==> config.mk <==
export PLATFORM = asap7
export DESIGN_NAME = debounce_sync
export DESIGN_NICKNAME = d
export VERILOG_FILES = /design/src/rtl/bb_pkg.sv /design/src/rtl/sync_ff.sv /design/src/rtl/debounce_sync.sv
export SDC_FILE = /design/constraint.sdc
export NUM_CORES = 1
export LEC_CHECK = 0
export ABC_AREA = 1
export ABC_CLOCK_PERIOD_IN_PS = 310
export BUFFER_PORTS_ARGS = -buffer_cell BUFx2_ASAP7_75t_R
export CELL_PAD_IN_SITES_DETAIL_PLACEMENT = 2
export CELL_PAD_IN_SITES_GLOBAL_PLACEMENT = 2
export CORE_MARGIN = 1
export CORE_UTILIZATION = 39
export CORNER = TC
export CTS_CLUSTER_SIZE = 12
export DETAILED_ROUTE_END_ITERATION = 8
export HOLD_SLACK_MARGIN = 5.0
export PLACE_DENSITY_LB_ADDON = 0.1
export SLEW_MARGIN = 5
export SYNTH_ARGS = -nofsm -noshare
export SYNTH_HDL_FRONTEND = slang
export SYNTH_SLANG_ARGS = --single-unit
==> constraint.sdc <==
# times in ps, capacitances in fF
create_clock -name clk -period 310 [get_ports clk]
set_clock_uncertainty 10 [all_clocks]
set_input_delay 0 -clock clk [delete_from_list [all_inputs] [get_ports clk]]
set_output_delay 0 -clock clk [all_outputs]
set_load 10 [all_outputs]
==> src/rtl/bb_pkg.sv <==
// Shared building-block definitions: debounce FSM state encodings.
package bb_pkg;

   localparam logic [1:0] IDLE_LO = 2'b00;
   localparam logic [1:0] WAIT_HI = 2'b01;
   localparam logic [1:0] IDLE_HI = 2'b11;
   localparam logic [1:0] WAIT_LO = 2'b10;

   function automatic logic [1:0] idle_of(input logic lvl);
      return lvl ? IDLE_HI : IDLE_LO;
   endfunction

endpackage

==> src/rtl/sync_ff.sv <==
// Plain flop chain synchronizer for a single asynchronous bit.
module sync_ff #(
   parameter int   STAGES    = 2,
   parameter logic RESET_VAL = 1'b0
) (
   input  logic clk,
   input  logic rst,
   input  logic d,
   output logic q
);

   logic [STAGES-1:0] chain;

   always_ff @(posedge clk) begin
      if (rst) chain <= {STAGES{RESET_VAL}};
      else     chain <= {chain[STAGES-2:0], d};
   end

   assign q = chain[STAGES-1];

endmodule

==> src/rtl/debounce_sync.sv <==
// Synchronizes and debounces a raw level; emits a clean level plus rise/fall pulses.
module debounce_sync
   import bb_pkg::*;
#(
   parameter int   SYNC_STAGES     = 2,
   parameter int   DEBOUNCE_CYCLES = 1000,
   parameter int   CNT_W           = 16,
   parameter logic RESET_VAL       = 1'b0
) (
   input  logic clk,
   input  logic rst,
   input  logic in_async,
   input  logic en,
   output logic level,
   output logic rise,
   output logic fall,
   output logic busy
);

   localparam logic [CNT_W-1:0] LAST = CNT_W'(DEBOUNCE_CYCLES - 1);
   localparam logic [CNT_W-1:0] ONE  = CNT_W'(1);

   logic             sync_q;
   logic [1:0]       state, state_d;
   logic [CNT_W-1:0] cnt, cnt_d;
   logic             level_d, rise_d, fall_d;
   logic             diff;

   sync_ff #(
      .STAGES   (SYNC_STAGES),
      .RESET_VAL(RESET_VAL)
   ) u_sync (
      .clk(clk),
      .rst(rst),
      .d  (in_async),
      .q  (sync_q)
   );

   assign diff = sync_q != level;

   always_comb begin
      state_d = state;
      cnt_d   = cnt;
      level_d = level;
      rise_d  = 1'b0;
      fall_d  = 1'b0;
      if (!en) begin
         state_d = idle_of(level);
         cnt_d   = '0;
      end else begin
         case (state)
            IDLE_LO, IDLE_HI: begin
               if (diff) begin
                  state_d = level ? WAIT_LO : WAIT_HI;
                  cnt_d   = ONE;
               end else begin
                  cnt_d   = '0;
               end
            end
            WAIT_HI, WAIT_LO: begin
               if (!diff) begin
                  state_d = idle_of(level);
                  cnt_d   = '0;
               end else if (cnt == LAST) begin
                  level_d = ~level;
                  rise_d  = ~level;
                  fall_d  = level;
                  state_d = idle_of(~level);
                  cnt_d   = '0;
               end else begin
                  cnt_d   = cnt + ONE;
               end
            end
            default: begin
               state_d = idle_of(level);
               cnt_d   = '0;
            end
         endcase
      end
   end

   always_ff @(posedge clk) begin
      if (rst) begin
         state <= idle_of(RESET_VAL);
         cnt   <= '0;
         level <= RESET_VAL;
         rise  <= 1'b0;
         fall  <= 1'b0;
         busy  <= 1'b0;
      end else begin
         state <= state_d;
         cnt   <= cnt_d;
         level <= level_d;
         rise  <= rise_d;
         fall  <= fall_d;
         // Gray encoding: WAIT states are the ones whose two bits differ.
         busy  <= state_d[1] ^ state_d[0];
      end
   end

endmodule

# ---- Word-level counts from Yosys, hierarchy flattened
# Index checks and enable logic that the tools add are counted.
dict set report classes {
  div 0
  shift 0
  add_sub_neg 1
  reduce_logical 6
  n_mux 12
  magnitude_cmp 0
  n_eq_ne 5
  n_bitwise 6
  multipliers 0
}
# operator count
set op_table {}
lappend op_table {{$mux 16} 2}
lappend op_table {{$pmux 16 s2} 1}
lappend op_table {{$add 16x1->16 const B} 1}
lappend op_table {{$eq 16x10->1 const B} 1}
lappend op_table {{$mux 2} 7}
lappend op_table {{$reduce_or 2->1} 3}
lappend op_table {{$not 1->1} 5}
lappend op_table {{$reduce_or 5->1} 1}
lappend op_table {{$eq 2x2->1 const B} 2}
lappend op_table {{$pmux 2 s2} 1}
lappend op_table {{$reduce_and 4->1} 1}
lappend op_table {{$eq 2x1->1 const B} 1}
lappend op_table {{$logic_not 2->1} 1}
lappend op_table {{$mux 1} 1}
lappend op_table {{$ne 1x1->1} 1}
lappend op_table {{$xor 1x1->1} 1}
dict set report word_totals {
  inputBits 4
  reg_bits 24
  ramBits 0
  romBits 0
  output_inout_bits 4
  latchBits 0
  mem_count 0
}

# ---- Logic depth before layout (Yosys ltp)
# Gate-level depths: netlist of run 1.
dict set report logic_depth {
  depth_word 6
  depth_mapped 12
  mapped_depth_nobuf 11
}

# ---- By module
# Synthesis of run 1 repeated with hierarchy kept, for this count alone.
dict set report hier_totals {
  cells_unflattened 172
  area_unflattened_um2 21.185
}
# module cells_per_inst seq_area_each_um2 area_each_um2 n_inst
set by_module_without_submodules {}
lappend by_module_without_submodules {debounce_sync 166 6.415 20.208 1}
lappend by_module_without_submodules {sync_ff 6 0.583 0.977 1}

# ---- Least setup slack after synthesis of run 1
# Ideal clock, no wire load.
dict set report synth_path {
  kind {register -> register}
  startpoint {register level}
  endpoint {register cnt[10]}
  period_less_slack_ps 280.2
  required_ps 281.0
  n_path_buf 2
  path_stages_with_launch 13
  setup_slack_ps 29.8
  setup_time_ps 19.0
  arrival_ps 251.3
  path_cell_list {DFFHQNx1 -> BUFx6f -> INVx8 -> NAND2x2 -> INVx2 -> NOR2x2 -> INVx3 -> AND3x4 -> NAND2x2 -> NOR2x2 -> BUFx6f -> OA21x2 -> OA21x2}
}
dict set report synth_between {
  elab_chain_cells 3
}
# element line
set synth_lines {}
lappend synth_lines {{start, declared} debounce_sync.sv:14} ;# output logic level,
lappend synth_lines {{start signal, assigned} debounce_sync.sv:93} ;# level <= level_d;
lappend synth_lines {{$ne 1x1->1} debounce_sync.sv:39} ;# assign diff = sync_q != level;
lappend synth_lines {{$mux 16} debounce_sync.sv:61} ;# if (!diff) begin
lappend synth_lines {{$pmux 16 s2} debounce_sync.sv:51} ;# case (state)
lappend synth_lines {{end signal, assigned} debounce_sync.sv:92} ;# cnt <= cnt_d;
lappend synth_lines {{end, declared} debounce_sync.sv:25} ;# logic [CNT_W-1:0] cnt, cnt_d;
# Every way passes these cells.
# A chain may end at the register's enable or synchronous reset.

# ---- Final worst setup path of run 1
dict set report layout_path {
  startpoint {register cnt[2]}
  endpoint {register cnt[13]}
}
dict set report layout_between {
  elab_chain_cells 4
  word_cells_on_any_way 5
  cone_classes {add/sub (1); eq/ne (1); mux (3)}
}
# element line
set layout_lines {}
lappend layout_lines {{$add 16x1->16 or $eq 16x10->1 (tied branches)} {debounce_sync.sv:71, debounce_sync.sv:64}}
lappend layout_lines {{$mux 16 (*)} debounce_sync.sv:64} ;# end else if (cnt == LAST) begin
lappend layout_lines {{$mux 16 (*)} debounce_sync.sv:61}
lappend layout_lines {{$pmux 16 s2 (*)} debounce_sync.sv:51}
# Mark *: on every way between the ends. The rest lies on a longest branch, timed or not.

==> impl_metrics.env, run 1 <==
export IMPL_outcome="completed"
export IMPL_drt_first_pass_iters=2
export IMPL_grt_setup_unrepaired="false"
export IMPL_overflow=0
export IMPL_p_leak_uw=0.0201
export IMPL_finalHoldViolations=0
export IMPL_vdd_ir_drop_max_uv=1540
export IMPL_cellPowerDensity_nw_per_um2=7070
export IMPL_cts_resized=0
export IMPL_crit_path_end="cnt[13]"
export IMPL_yosysMostFrequentCell="DFFHQNx1"
export IMPL_io_buffers=7
export IMPL_n_fill_cell=330
export IMPL_cts_sinks=24
export IMPL_vias=1164
export IMPL_synthTopCellsByArea="DFFHQNx1 (39%), NAND2x1 (8.3%), AND2x2 (6.3%)"
export IMPL_syn_to_final_growth_pct=19.2
export IMPL_dieWidth_um=8.78
export IMPL_drv_slew=0
export IMPL_design_core_area_sq_um=43.7
export IMPL_crit_path_top_delay_cell="DFFHQNx1"
export IMPL_start_util_pct=41.0
export IMPL_cpPeakStageDelay_ps=75
export IMPL_grt_max_degree=14
export IMPL_setup_viol_count_final=0
export IMPL_tns_ps=0
export IMPL_clockBufferDepth=2
export IMPL_drive_gt1_share_pct=40.0
export IMPL_hold_slack_ps=19.4
export IMPL_fmax_mhz=3470
export IMPL_cts_buffers_inserted=3
export IMPL_syn_area_per_cell_sq_um=0.126
export IMPL_yosysUniqueCellTypes=23
export IMPL_routed_wirelength_um=314
export IMPL_critPathTopFamily="simple AND/OR/NAND/NOR gates"
export IMPL_worstSetupPathType="reg -> reg"
export IMPL_grt_pass1_wl_um=556
export IMPL_cts_clk_slew_worst_paths_ps=43
export IMPL_h_tree_depth=1
export IMPL_finish_utilization_pct=48.9
export IMPL_ys_seq_area_share_pct=39.0
export IMPL_required_ps=338
export IMPL_worstRegToRegCells=8
export IMPL_grt_pass1_vias=1251
export IMPL_synth_ff_type="DFFHQNx1"
export IMPL_min_period_over_period_pct=92.9
export IMPL_critPathCaptureType="flop"
export IMPL_multi_input_comb_area_sq_um=9.62
export IMPL_clkLatencyLatePin_ps=51
export IMPL_cts_root_buf="BUFx2"
export IMPL_postLayoutSetupSlackWorst_ps=21.9
export IMPL_critPathLaunchType="flop"
export IMPL_drt_initial_drc_count=11
export IMPL_syn_nets=146
export IMPL_r2r_start="cnt[2]"
export IMPL_worstReg2RegEnd="cnt[13]"
export IMPL_cp_common_cell="INVx1"
export IMPL_hold_path_class="in -> reg"
export IMPL_io_pins=8
export IMPL_timing_max_cap_violations=0
export IMPL_slew_headroom_pct=81.2
export IMPL_arrival_ps=316
export IMPL_vias_per_cell=5.34
export IMPL_seq_area_sq_um=7.00
export IMPL_antennaDiodeCount=0
export IMPL_dp_slack_ps=24.0
export IMPL_synth_top_area_cell="DFFHQNx1"
export IMPL_dp_hpwl_um=244
export IMPL_worst_pin_slew_ps=60.2
export IMPL_synth_top_area_share_pct=39.0
export IMPL_synthTopCellsByCount="DFFHQNx1 (24), NAND2x1 (17), INVx1 (16)"
export IMPL_rows=24
export IMPL_layout_min_cycle_time_ps=288
export IMPL_yosys_warnings=1
export IMPL_cts_tree="built"
export IMPL_global_route_usage_total_pct=5.71
export IMPL_synthCells=142
export IMPL_reg2reg_slack_ps=22
export IMPL_cp_depth=8
export IMPL_path_cells="INVx1, NAND2x1, OR3x2, NOR2x2, AND3x1, INVx1, OA21x2, NOR2x1"
export IMPL_avgRoutedWirePerCell_um=1.44
export IMPL_synth_area_sq_um=17.9
export IMPL_drc_errors=0
export IMPL_worstSetupStartpoint="cnt[2]"
export IMPL_ys_seq_elements=24
export IMPL_nets=175
export IMPL_crit_fanout=4
export IMPL_place_congestion=0.526
export IMPL_die_area_sq_um=77.1
export IMPL_die_h_um=8.78
export IMPL_async_flop_share_pct=0
export IMPL_ant_nets=0
export IMPL_cp_num_buf_inv=2
-- layout make-up --
class / instances / share of cell area, %
Multi-Input combinational cell: 96 / 45.0
Inverter: 20 / 4.84
Timing Repair Buffer: 26 / 9.34
Clock buffer: 4 / 1.57
Sequential cell: 24 / 32.7
Tap cell: 48 / 6.54
-- cell families after synthesis --
kind of cell	after synthesis	synth area share [%]
AO/OA/AOI/OAI	26	15.5
XOR/XNOR	1	0.894
buffers and inverters	22	7.39
flip-flops	24	39.0
AND/OR/NAND/NOR	69	37.2
-- where the power goes --
| part | internal (uW) | total, uW | leakage, uW | switching, uW |
|---|---|---|---|---|
| sequential | 92.0 | 92.9 | 0.00527 | 0.854 |
| combinational | 6.88 | 14.5 | 0.0145 | 7.57 |
| clock | 15.9 | 43.8 | 0.000341 | 27.9 |
| total | 115 | 151 | 0.0201 | 36.3 |
-- per-layer routing --
metal | share of wire, % | track usage (%) | wire length, um
M4 | 2.9 | 1.50 | 9
M7 | 0 | 0 | 0
M5 | 1.9 | 1.74 | 6
M6 | 0 | 0 | 0
M3 | 49 | 10.8 | 153
M2 | 46 | 13.6 | 144
-- timing repair --
item / CTS / global route
hold endpoints to repair: 9 / 0
setup buffers: 0 / 0
hold buffers: 12 / 0
-- tightest hold or removal path: stages --
cell and delay, ps:
BUFx2 13, BUFx2 16, BUFx2 15, BUFx2 16
BUFx2 24, NOR2x1 12
-- flip-flops by register name, indices dropped and copies added, names as in the netlist --
| signal | count |
|---|---|
| state | 2 |
| cnt | 16 |
| fall | 1 |
| rise | 1 |
| level | 1 |
| u_sync.chain | 2 |
| busy | 1 |
-- worst min-delay path by stage --
stage                     cells past startpoint  slack, ps  startpoint               to
after floorplan                               1        -15         rst             busy
after global placement                        2         13         rst             busy
after detailed placement                      2         13         rst             busy
after CTS                                     6         16         rst  u_sync.chain[1]
after global routing                          6         18          en             fall
final                                         6         19         rst  u_sync.chain[1]
-- layout by cell type (no fill, tap or decap), types with 2 or more instances in the layout --
master    Yosys  routed
NAND2x1      17      17
BUFx2         0      22
OAI21x1       5       5
OA21x2       11      11
AND3x1       12      12
DFFHQNx1     24      24
AO21x1        3       3
NOR2x2        5       5
INVx1        16      16
NOR2x1       13      13
INVx2         2       2
AND2x2       13      13
AOI21x1       7       7
BUFx3         0       7
OR3x1         2       2
NAND2x2       2       2
-- per-stage QoR --
stage               total power (uW)  cells  cell area, sq um
finish                           151    218              21.4
global route                     156    218              21.4
CTS                              152    218              21.4
detailed placement               109    202              20.2
global placement                 109    202              20.2
floorplan                        106    142              17.9
(Power assumes the default switching activity.)
==> inputs of run 2 (changes only) <==
--- a/config.mk
+++ b/config.mk
@@ -6,14 +6,14 @@
 export NUM_CORES = 1
 export LEC_CHECK = 0
 export ABC_AREA = 1
-export ABC_CLOCK_PERIOD_IN_PS = 310
+export ABC_CLOCK_PERIOD_IN_PS = 280
 export BUFFER_PORTS_ARGS = -buffer_cell BUFx2_ASAP7_75t_R
 export CELL_PAD_IN_SITES_DETAIL_PLACEMENT = 2
 export CELL_PAD_IN_SITES_GLOBAL_PLACEMENT = 2
 export CORE_MARGIN = 1
 export CORE_UTILIZATION = 39
 export CORNER = TC
-export CTS_CLUSTER_SIZE = 12
+export CTS_CLUSTER_SIZE = 16
 export DETAILED_ROUTE_END_ITERATION = 8
 export HOLD_SLACK_MARGIN = 5.0
 export PLACE_DENSITY_LB_ADDON = 0.1
==> constraint.sdc (replaced) <==
# times in ps, capacitances in fF
create_clock -name clk -period 280 [get_ports clk]
set_clock_uncertainty 10 [all_clocks]
set_input_delay 0 -clock clk [delete_from_list [all_inputs] [get_ports clk]]
set_output_delay 0 -clock clk [all_outputs]
set_load 10 [all_outputs]
==> run 2 against run 1 <==
Against the previous run: cell area up 7.4%; non-clock buffer count up 17; combinational power up 9.7%; core utilization up 3.6 points; critical endpoint unchanged.
==> impl_metrics.env, run 2 (same netlist as run 1, synthesis figures left out) <==
export IMPL_fmax_mhz=3580
export IMPL_worstSetupPathType="reg -> reg"
export IMPL_n_fill_cell=307
export IMPL_arrival_ps=307
export IMPL_routed_wirelength_um=374
export IMPL_die_h_um=8.78
export IMPL_grt_max_degree=14
export IMPL_largest_reg_flops=16
export IMPL_ant_nets=0
export IMPL_holdPathStages=6
export IMPL_final_common_cell="BUFx3"
export IMPL_reg2reg_slack_ps=0.7
export IMPL_instances_no_fill=235
export IMPL_worstRegToRegCells=8
export IMPL_finalHoldViolations=0
export IMPL_drc_errors=0
export IMPL_reg_top3="cnt x16, state x2, u_sync.chain x2"
export IMPL_io_pins=8
export IMPL_timing_max_cap_violations=0
export IMPL_finish_utilization_pct=52.5
export IMPL_global_route_usage_total_pct=6.05
export IMPL_slew_headroom_pct=82.8
export IMPL_setup_viol_count_final=0
export IMPL_start_util_pct=41.0
export IMPL_rows=24
export IMPL_cts_buffers_inserted=3
export IMPL_r2r_start="cnt[2]"
export IMPL_placed_cells=210
export IMPL_grt_setup_unrepaired="true"
export IMPL_critPathLaunchType="flop"
export IMPL_power_uw=168
export IMPL_antennaDiodeCount=0
export IMPL_top_register="cnt"
export IMPL_vias=1255
export IMPL_io_buffers=7
export IMPL_hold_slack_ps=14.6
export IMPL_whs_endpoint="busy"
export IMPL_min_period_over_period_pct=99.8
export IMPL_final_cell_mix="BUFx3 (24), DFFHQNx1 (23), BUFx2 (21)"
export IMPL_outcome="completed"
export IMPL_tns_ps=0
export IMPL_critPathCaptureType="flop"
export IMPL_place_congestion=0.510
export IMPL_layout_min_cycle_time_ps=279
export IMPL_cellPowerDensity_nw_per_um2=7310
export IMPL_nets=192
export IMPL_vias_per_cell=5.34
export IMPL_grt_pass1_vias=1309
export IMPL_cts_root_buf="BUFx2"
export IMPL_hold_path_class="in -> reg"
export IMPL_clkLatencyLatePin_ps=50
export IMPL_worstReg2RegEnd="cnt[13]"
export IMPL_overflow=0
export IMPL_drt_first_pass_iters=3
export IMPL_cts_sinks=24
export IMPL_avgRoutedWirePerCell_um=1.59
export IMPL_worst_pin_slew_ps=54.9
export IMPL_dp_hpwl_um=267
export IMPL_drive_gt1_share_pct=46.0
export IMPL_h_tree_depth=1
export IMPL_min_from="rst"
export IMPL_clockBufferDepth=2
export IMPL_drt_initial_drc_count=20
export IMPL_required_ps=308
export IMPL_grt_pass1_wl_um=588
export IMPL_design_core_area_sq_um=43.7
export IMPL_cts_clk_slew_worst_paths_ps=43
export IMPL_syn_to_final_growth_pct=28.0
export IMPL_drv_slew=0
export IMPL_dieWidth_um=8.78
export IMPL_p_leak_uw=0.0240
export IMPL_die_area_sq_um=77.1
export IMPL_cts_tree="built"
export IMPL_vdd_ir_drop_max_uv=1510
export IMPL_crit_fanout=4
-- run 2: worst max-delay path by stage --
stage,end,slack (ps),start
final,cnt[13],0.7,cnt[2]
after global routing,cnt[13],-8,level
after CTS,cnt[13],2,level
after detailed placement,cnt[5],0.6,level
after global placement,cnt[8],6,level
after floorplan,cnt[10],-0.2,level
-- run 2: worst max-delay path: stages (launching register included) --
cell	delay, ps
DFFHQNx1	71
INVx1	20
NAND2x1	14
OR3x2	44
NOR2x2	16
AND3x1	32
INVx1	18
OA21x2	27
NOR2x1	12
-- run 2: cell type report --
| cell class | instances | area (sq um) | area share [%] |
|---|---|---|---|
| multi-input cells | 96 | 9.62 | 41.9 |
| flip-flops and latches | 24 | 7.01 | 30.5 |
| repair buffers | 43 | 3.56 | 15.5 |
| well taps | 48 | 1.40 | 6.09 |
| inverters | 20 | 1.05 | 4.57 |
| clock buffers | 4 | 0.335 | 1.46 |
-- run 2: timing repair --
| action | in CTS | in global routing |
|---|---|---|
| gates cloned | 0 | 0 |
| endpoints found under the hold margin | 9 | 0 |
| pin swaps | 0 | 9 |
| hold buffers | 11 | 0 |
| setup buffers | 2 | 8 |
| endpoints found under the setup margin | 8 | 14 |
| gates resized for setup | 4 | 0 |
-- run 2: routing by layer --
| layer | up-vias | routed length [um] | part of all wire, % | GRT usage, % |
|---|---|---|---|---|
| M1 | 540 | - | - | - |
| M2 | 684 | 162 | 43 | 13.0 |
| M3 | 24 | 195 | 52 | 13.1 |
| M4 | 7 | 9 | 2.4 | 1.29 |
| M5 | 0 | 6 | 1.6 | 1.57 |
| M6 | 0 | 0 | 0 | 0 |
| M7 | - | 0 | 0 | 0 |
-- run 2: where the power goes --
group / switching (uW) / total [uW] / internal, uW / leakage [uW]
combinational: 8.39 / 15.9 / 7.50 / 0.0184
clock: 31.6 / 49.2 / 17.6 / 0.000341
sequential: 0.989 / 103 / 102 / 0.00532
total: 41.0 / 168 / 127 / 0.0240
-- run 2: metrics by stage --
step	area [sq um]	worst slack (ps)
final	23.0	0.696
after global routing	23.0	-8.32
after CTS	22.3	1.53
after detailed placement	20.9	0.574
after global placement	20.9	5.80
after floorplan	17.9	-0.228
==> inputs of run 3 (changes only) <==
--- a/config.mk
+++ b/config.mk
@@ -10,13 +10,11 @@
 export BUFFER_PORTS_ARGS = -buffer_cell BUFx2_ASAP7_75t_R
 export CELL_PAD_IN_SITES_DETAIL_PLACEMENT = 2
 export CELL_PAD_IN_SITES_GLOBAL_PLACEMENT = 2
-export CORE_MARGIN = 1
 export CORE_UTILIZATION = 39
 export CORNER = TC
-export CTS_CLUSTER_SIZE = 16
 export DETAILED_ROUTE_END_ITERATION = 8
 export HOLD_SLACK_MARGIN = 5.0
-export PLACE_DENSITY_LB_ADDON = 0.1
+export PLACE_DENSITY = 0.77
 export SLEW_MARGIN = 5
 export SYNTH_ARGS = -nofsm -noshare
 export SYNTH_HDL_FRONTEND = slang
==> run 3 against run 2 <==
Against the previous run: flip-flop and latch count unchanged; core utilization increased by 0.47 points; sequential share of layout area decreased by 0.27 points; non-clock buffer count increased by 2; critical path depth unchanged; worst setup slack improved by 5.4 ps; first-iteration DRC count decreased by 40%; combinational power increased by 6%; clock power about the same.
==> impl_metrics.env, run 3 (same netlist as run 1, synthesis figures left out) <==
export IMPL_vias_per_cell=5.22
export IMPL_place_area_sq_um=20.9
export IMPL_antennaDiodeCount=0
export IMPL_vias=1236
export IMPL_design_core_area_sq_um=43.7
export IMPL_critPathCaptureType="flop"
export IMPL_place_congestion=0.492
export IMPL_cts_clk_slew_worst_paths_ps=42
export IMPL_reg_top3="cnt x16, state x2, u_sync.chain x2"
export IMPL_min_period_over_period_pct=97.8
export IMPL_worst_pin_slew_ps=59.2
export IMPL_holdPathStages=6
export IMPL_p_leak_uw=0.0244
export IMPL_clkLatencyLatePin_ps=50
export IMPL_drive_gt1_share_pct=48.1
export IMPL_start_util_pct=41.0
export IMPL_worstReg2RegEnd="cnt[13]"
export IMPL_largest_reg_flops=16
export IMPL_min_from="rst"
export IMPL_grt_pass1_wl_um=580
export IMPL_outcome="completed"
export IMPL_vdd_ir_drop_max_uv=1650
export IMPL_top_register="cnt"
export IMPL_hold_path_class="in -> reg"
export IMPL_path_cells="NOR2x2, NAND2x1, OR3x2, NOR2x2, AND3x2, INVx2, OA21x2, NOR2x1"
export IMPL_nets=194
export IMPL_routed_wl_m3_um=210
export IMPL_timing_max_cap_violations=0
export IMPL_slew_headroom_pct=81.5
export IMPL_grt_max_degree=14
export IMPL_cts_buffers_inserted=3
export IMPL_final_common_cell="BUFx3"
export IMPL_crit_path_top_delay_cell="DFFHQNx1"
export IMPL_final_cell_mix="BUFx3 (25), DFFHQNx1 (23), BUFx2 (22)"
export IMPL_wl_m4_um=10
export IMPL_drv_slew=0
export IMPL_rows=24
export IMPL_cts_root_buf="BUFx2"
export IMPL_io_buffers=7
export IMPL_fmax_mhz=3650
export IMPL_layout_min_cycle_time_ps=274
export IMPL_avgRoutedWirePerCell_um=1.52
export IMPL_clockBufferDepth=2
export IMPL_syn_to_final_growth_pct=29.2
export IMPL_cts_tree="built"
export IMPL_finalHoldViolations=0
export IMPL_design_area_sq_um=23.2
export IMPL_drt_initial_drc_count=12
export IMPL_grt_setup_unrepaired="true"
export IMPL_crit_fanout=4
export IMPL_arrival_ps=303
export IMPL_worstSetupPathType="reg -> reg"
export IMPL_cts_sinks=24
export IMPL_worstRegToRegCells=8
export IMPL_wl_m2_um=129
export IMPL_dieWidth_um=8.78
export IMPL_required_ps=309
export IMPL_power_uw=169
export IMPL_r2r_start="cnt[0]"
export IMPL_setup_viol_count_final=0
export IMPL_routed_wirelength_um=361
export IMPL_die_area_sq_um=77.1
export IMPL_global_route_usage_total_pct=6.03
export IMPL_cpPeakStageDelay_ps=70
export IMPL_overflow=0
export IMPL_grt_pass1_vias=1330
export IMPL_whs_endpoint="busy"
export IMPL_drc_errors=0
export IMPL_h_tree_depth=1
export IMPL_reg2reg_slack_ps=6
export IMPL_die_h_um=8.78
export IMPL_critPathLaunchType="flop"
export IMPL_io_pins=8
export IMPL_ant_nets=0
export IMPL_cp_common_cell="NOR2x2"
export IMPL_drt_first_pass_iters=3
export IMPL_cellPowerDensity_nw_per_um2=7280
export IMPL_dp_hpwl_um=255
export IMPL_worstSetupStartpoint="cnt[0]"
-- run 3: cell types whose count changed in the layout (fill, tap and decap cells not counted), sizes merged --
cell  delta
BUF      +2
-- run 3: area by class of cell --
type,instances,area [sq um]
well taps,48,1.40
flip-flops and latches,24,7.01
repair buffers,45,3.72
clock buffers,4,0.335
multi-input cells,96,9.64
inverters,20,1.08
fillers,328,20.6
-- run 3: where the power goes --
part	internal (uW)	switching, uW	total, uW
Combinational	8.12	8.81	16.9
Clock	17.6	31.3	48.9
Sequential	102	1.07	103
Total	128	41.2	169
-- run 3: worst max-delay path: cells and delay by family (launching register included) --
family	cells	cell delay, ps
compound gates	1	26
buf+inv	1	13
flops	1	70
simple gates	6	143
-- run 3: repair_timing --
action                     CTS  global route
hold buffers                12             0
setup endpoints to repair    3            12
setup buffers                2             9
hold endpoints to repair     9             0
pin swaps                    0             3
resized for setup            1             6
-- run 3: worst max path at each step --
stage,to,cells after the start
5_1_grt,busy,11
3_3_place_gp,cnt[13],8
3_5_place_dp,cnt[13],8
4_1_cts,cnt[13],8
6_report,cnt[13],8
2_1_floorplan,cnt[10],12
-- run 3: stage by stage --
step | util (%) | TNS (ps) | hold slack, ps | setup slack [ps] | std cells
6_report | 53.0 | 0 | 17.1 | 6.09 | 237
5_1_grt | 53.0 | -15.2 | 18.1 | -5.82 | 237
4_1_cts | 50.9 | 0 | 14.6 | 0.0781 | 228
3_5_place_dp | 47.7 | -7.98 | 13.2 | -5.19 | 210
3_3_place_gp | 47.7 | -2.56 | 12.2 | -2.07 | 210
2_1_floorplan | - | -0.228 | -15.3 | -0.228 | 142
-- run 3: routing by layer --
layer / track usage (%) / vias up / part of all wire (%)
M7: 0 / - / 0
M6: 0 / 0 / 0
M5: 1.74 / 0 / 2.8
M4: 1.45 / 8 / 2.8
M3: 14.9 / 21 / 58
M2: 10.5 / 663 / 36
M1: - / 544 / -
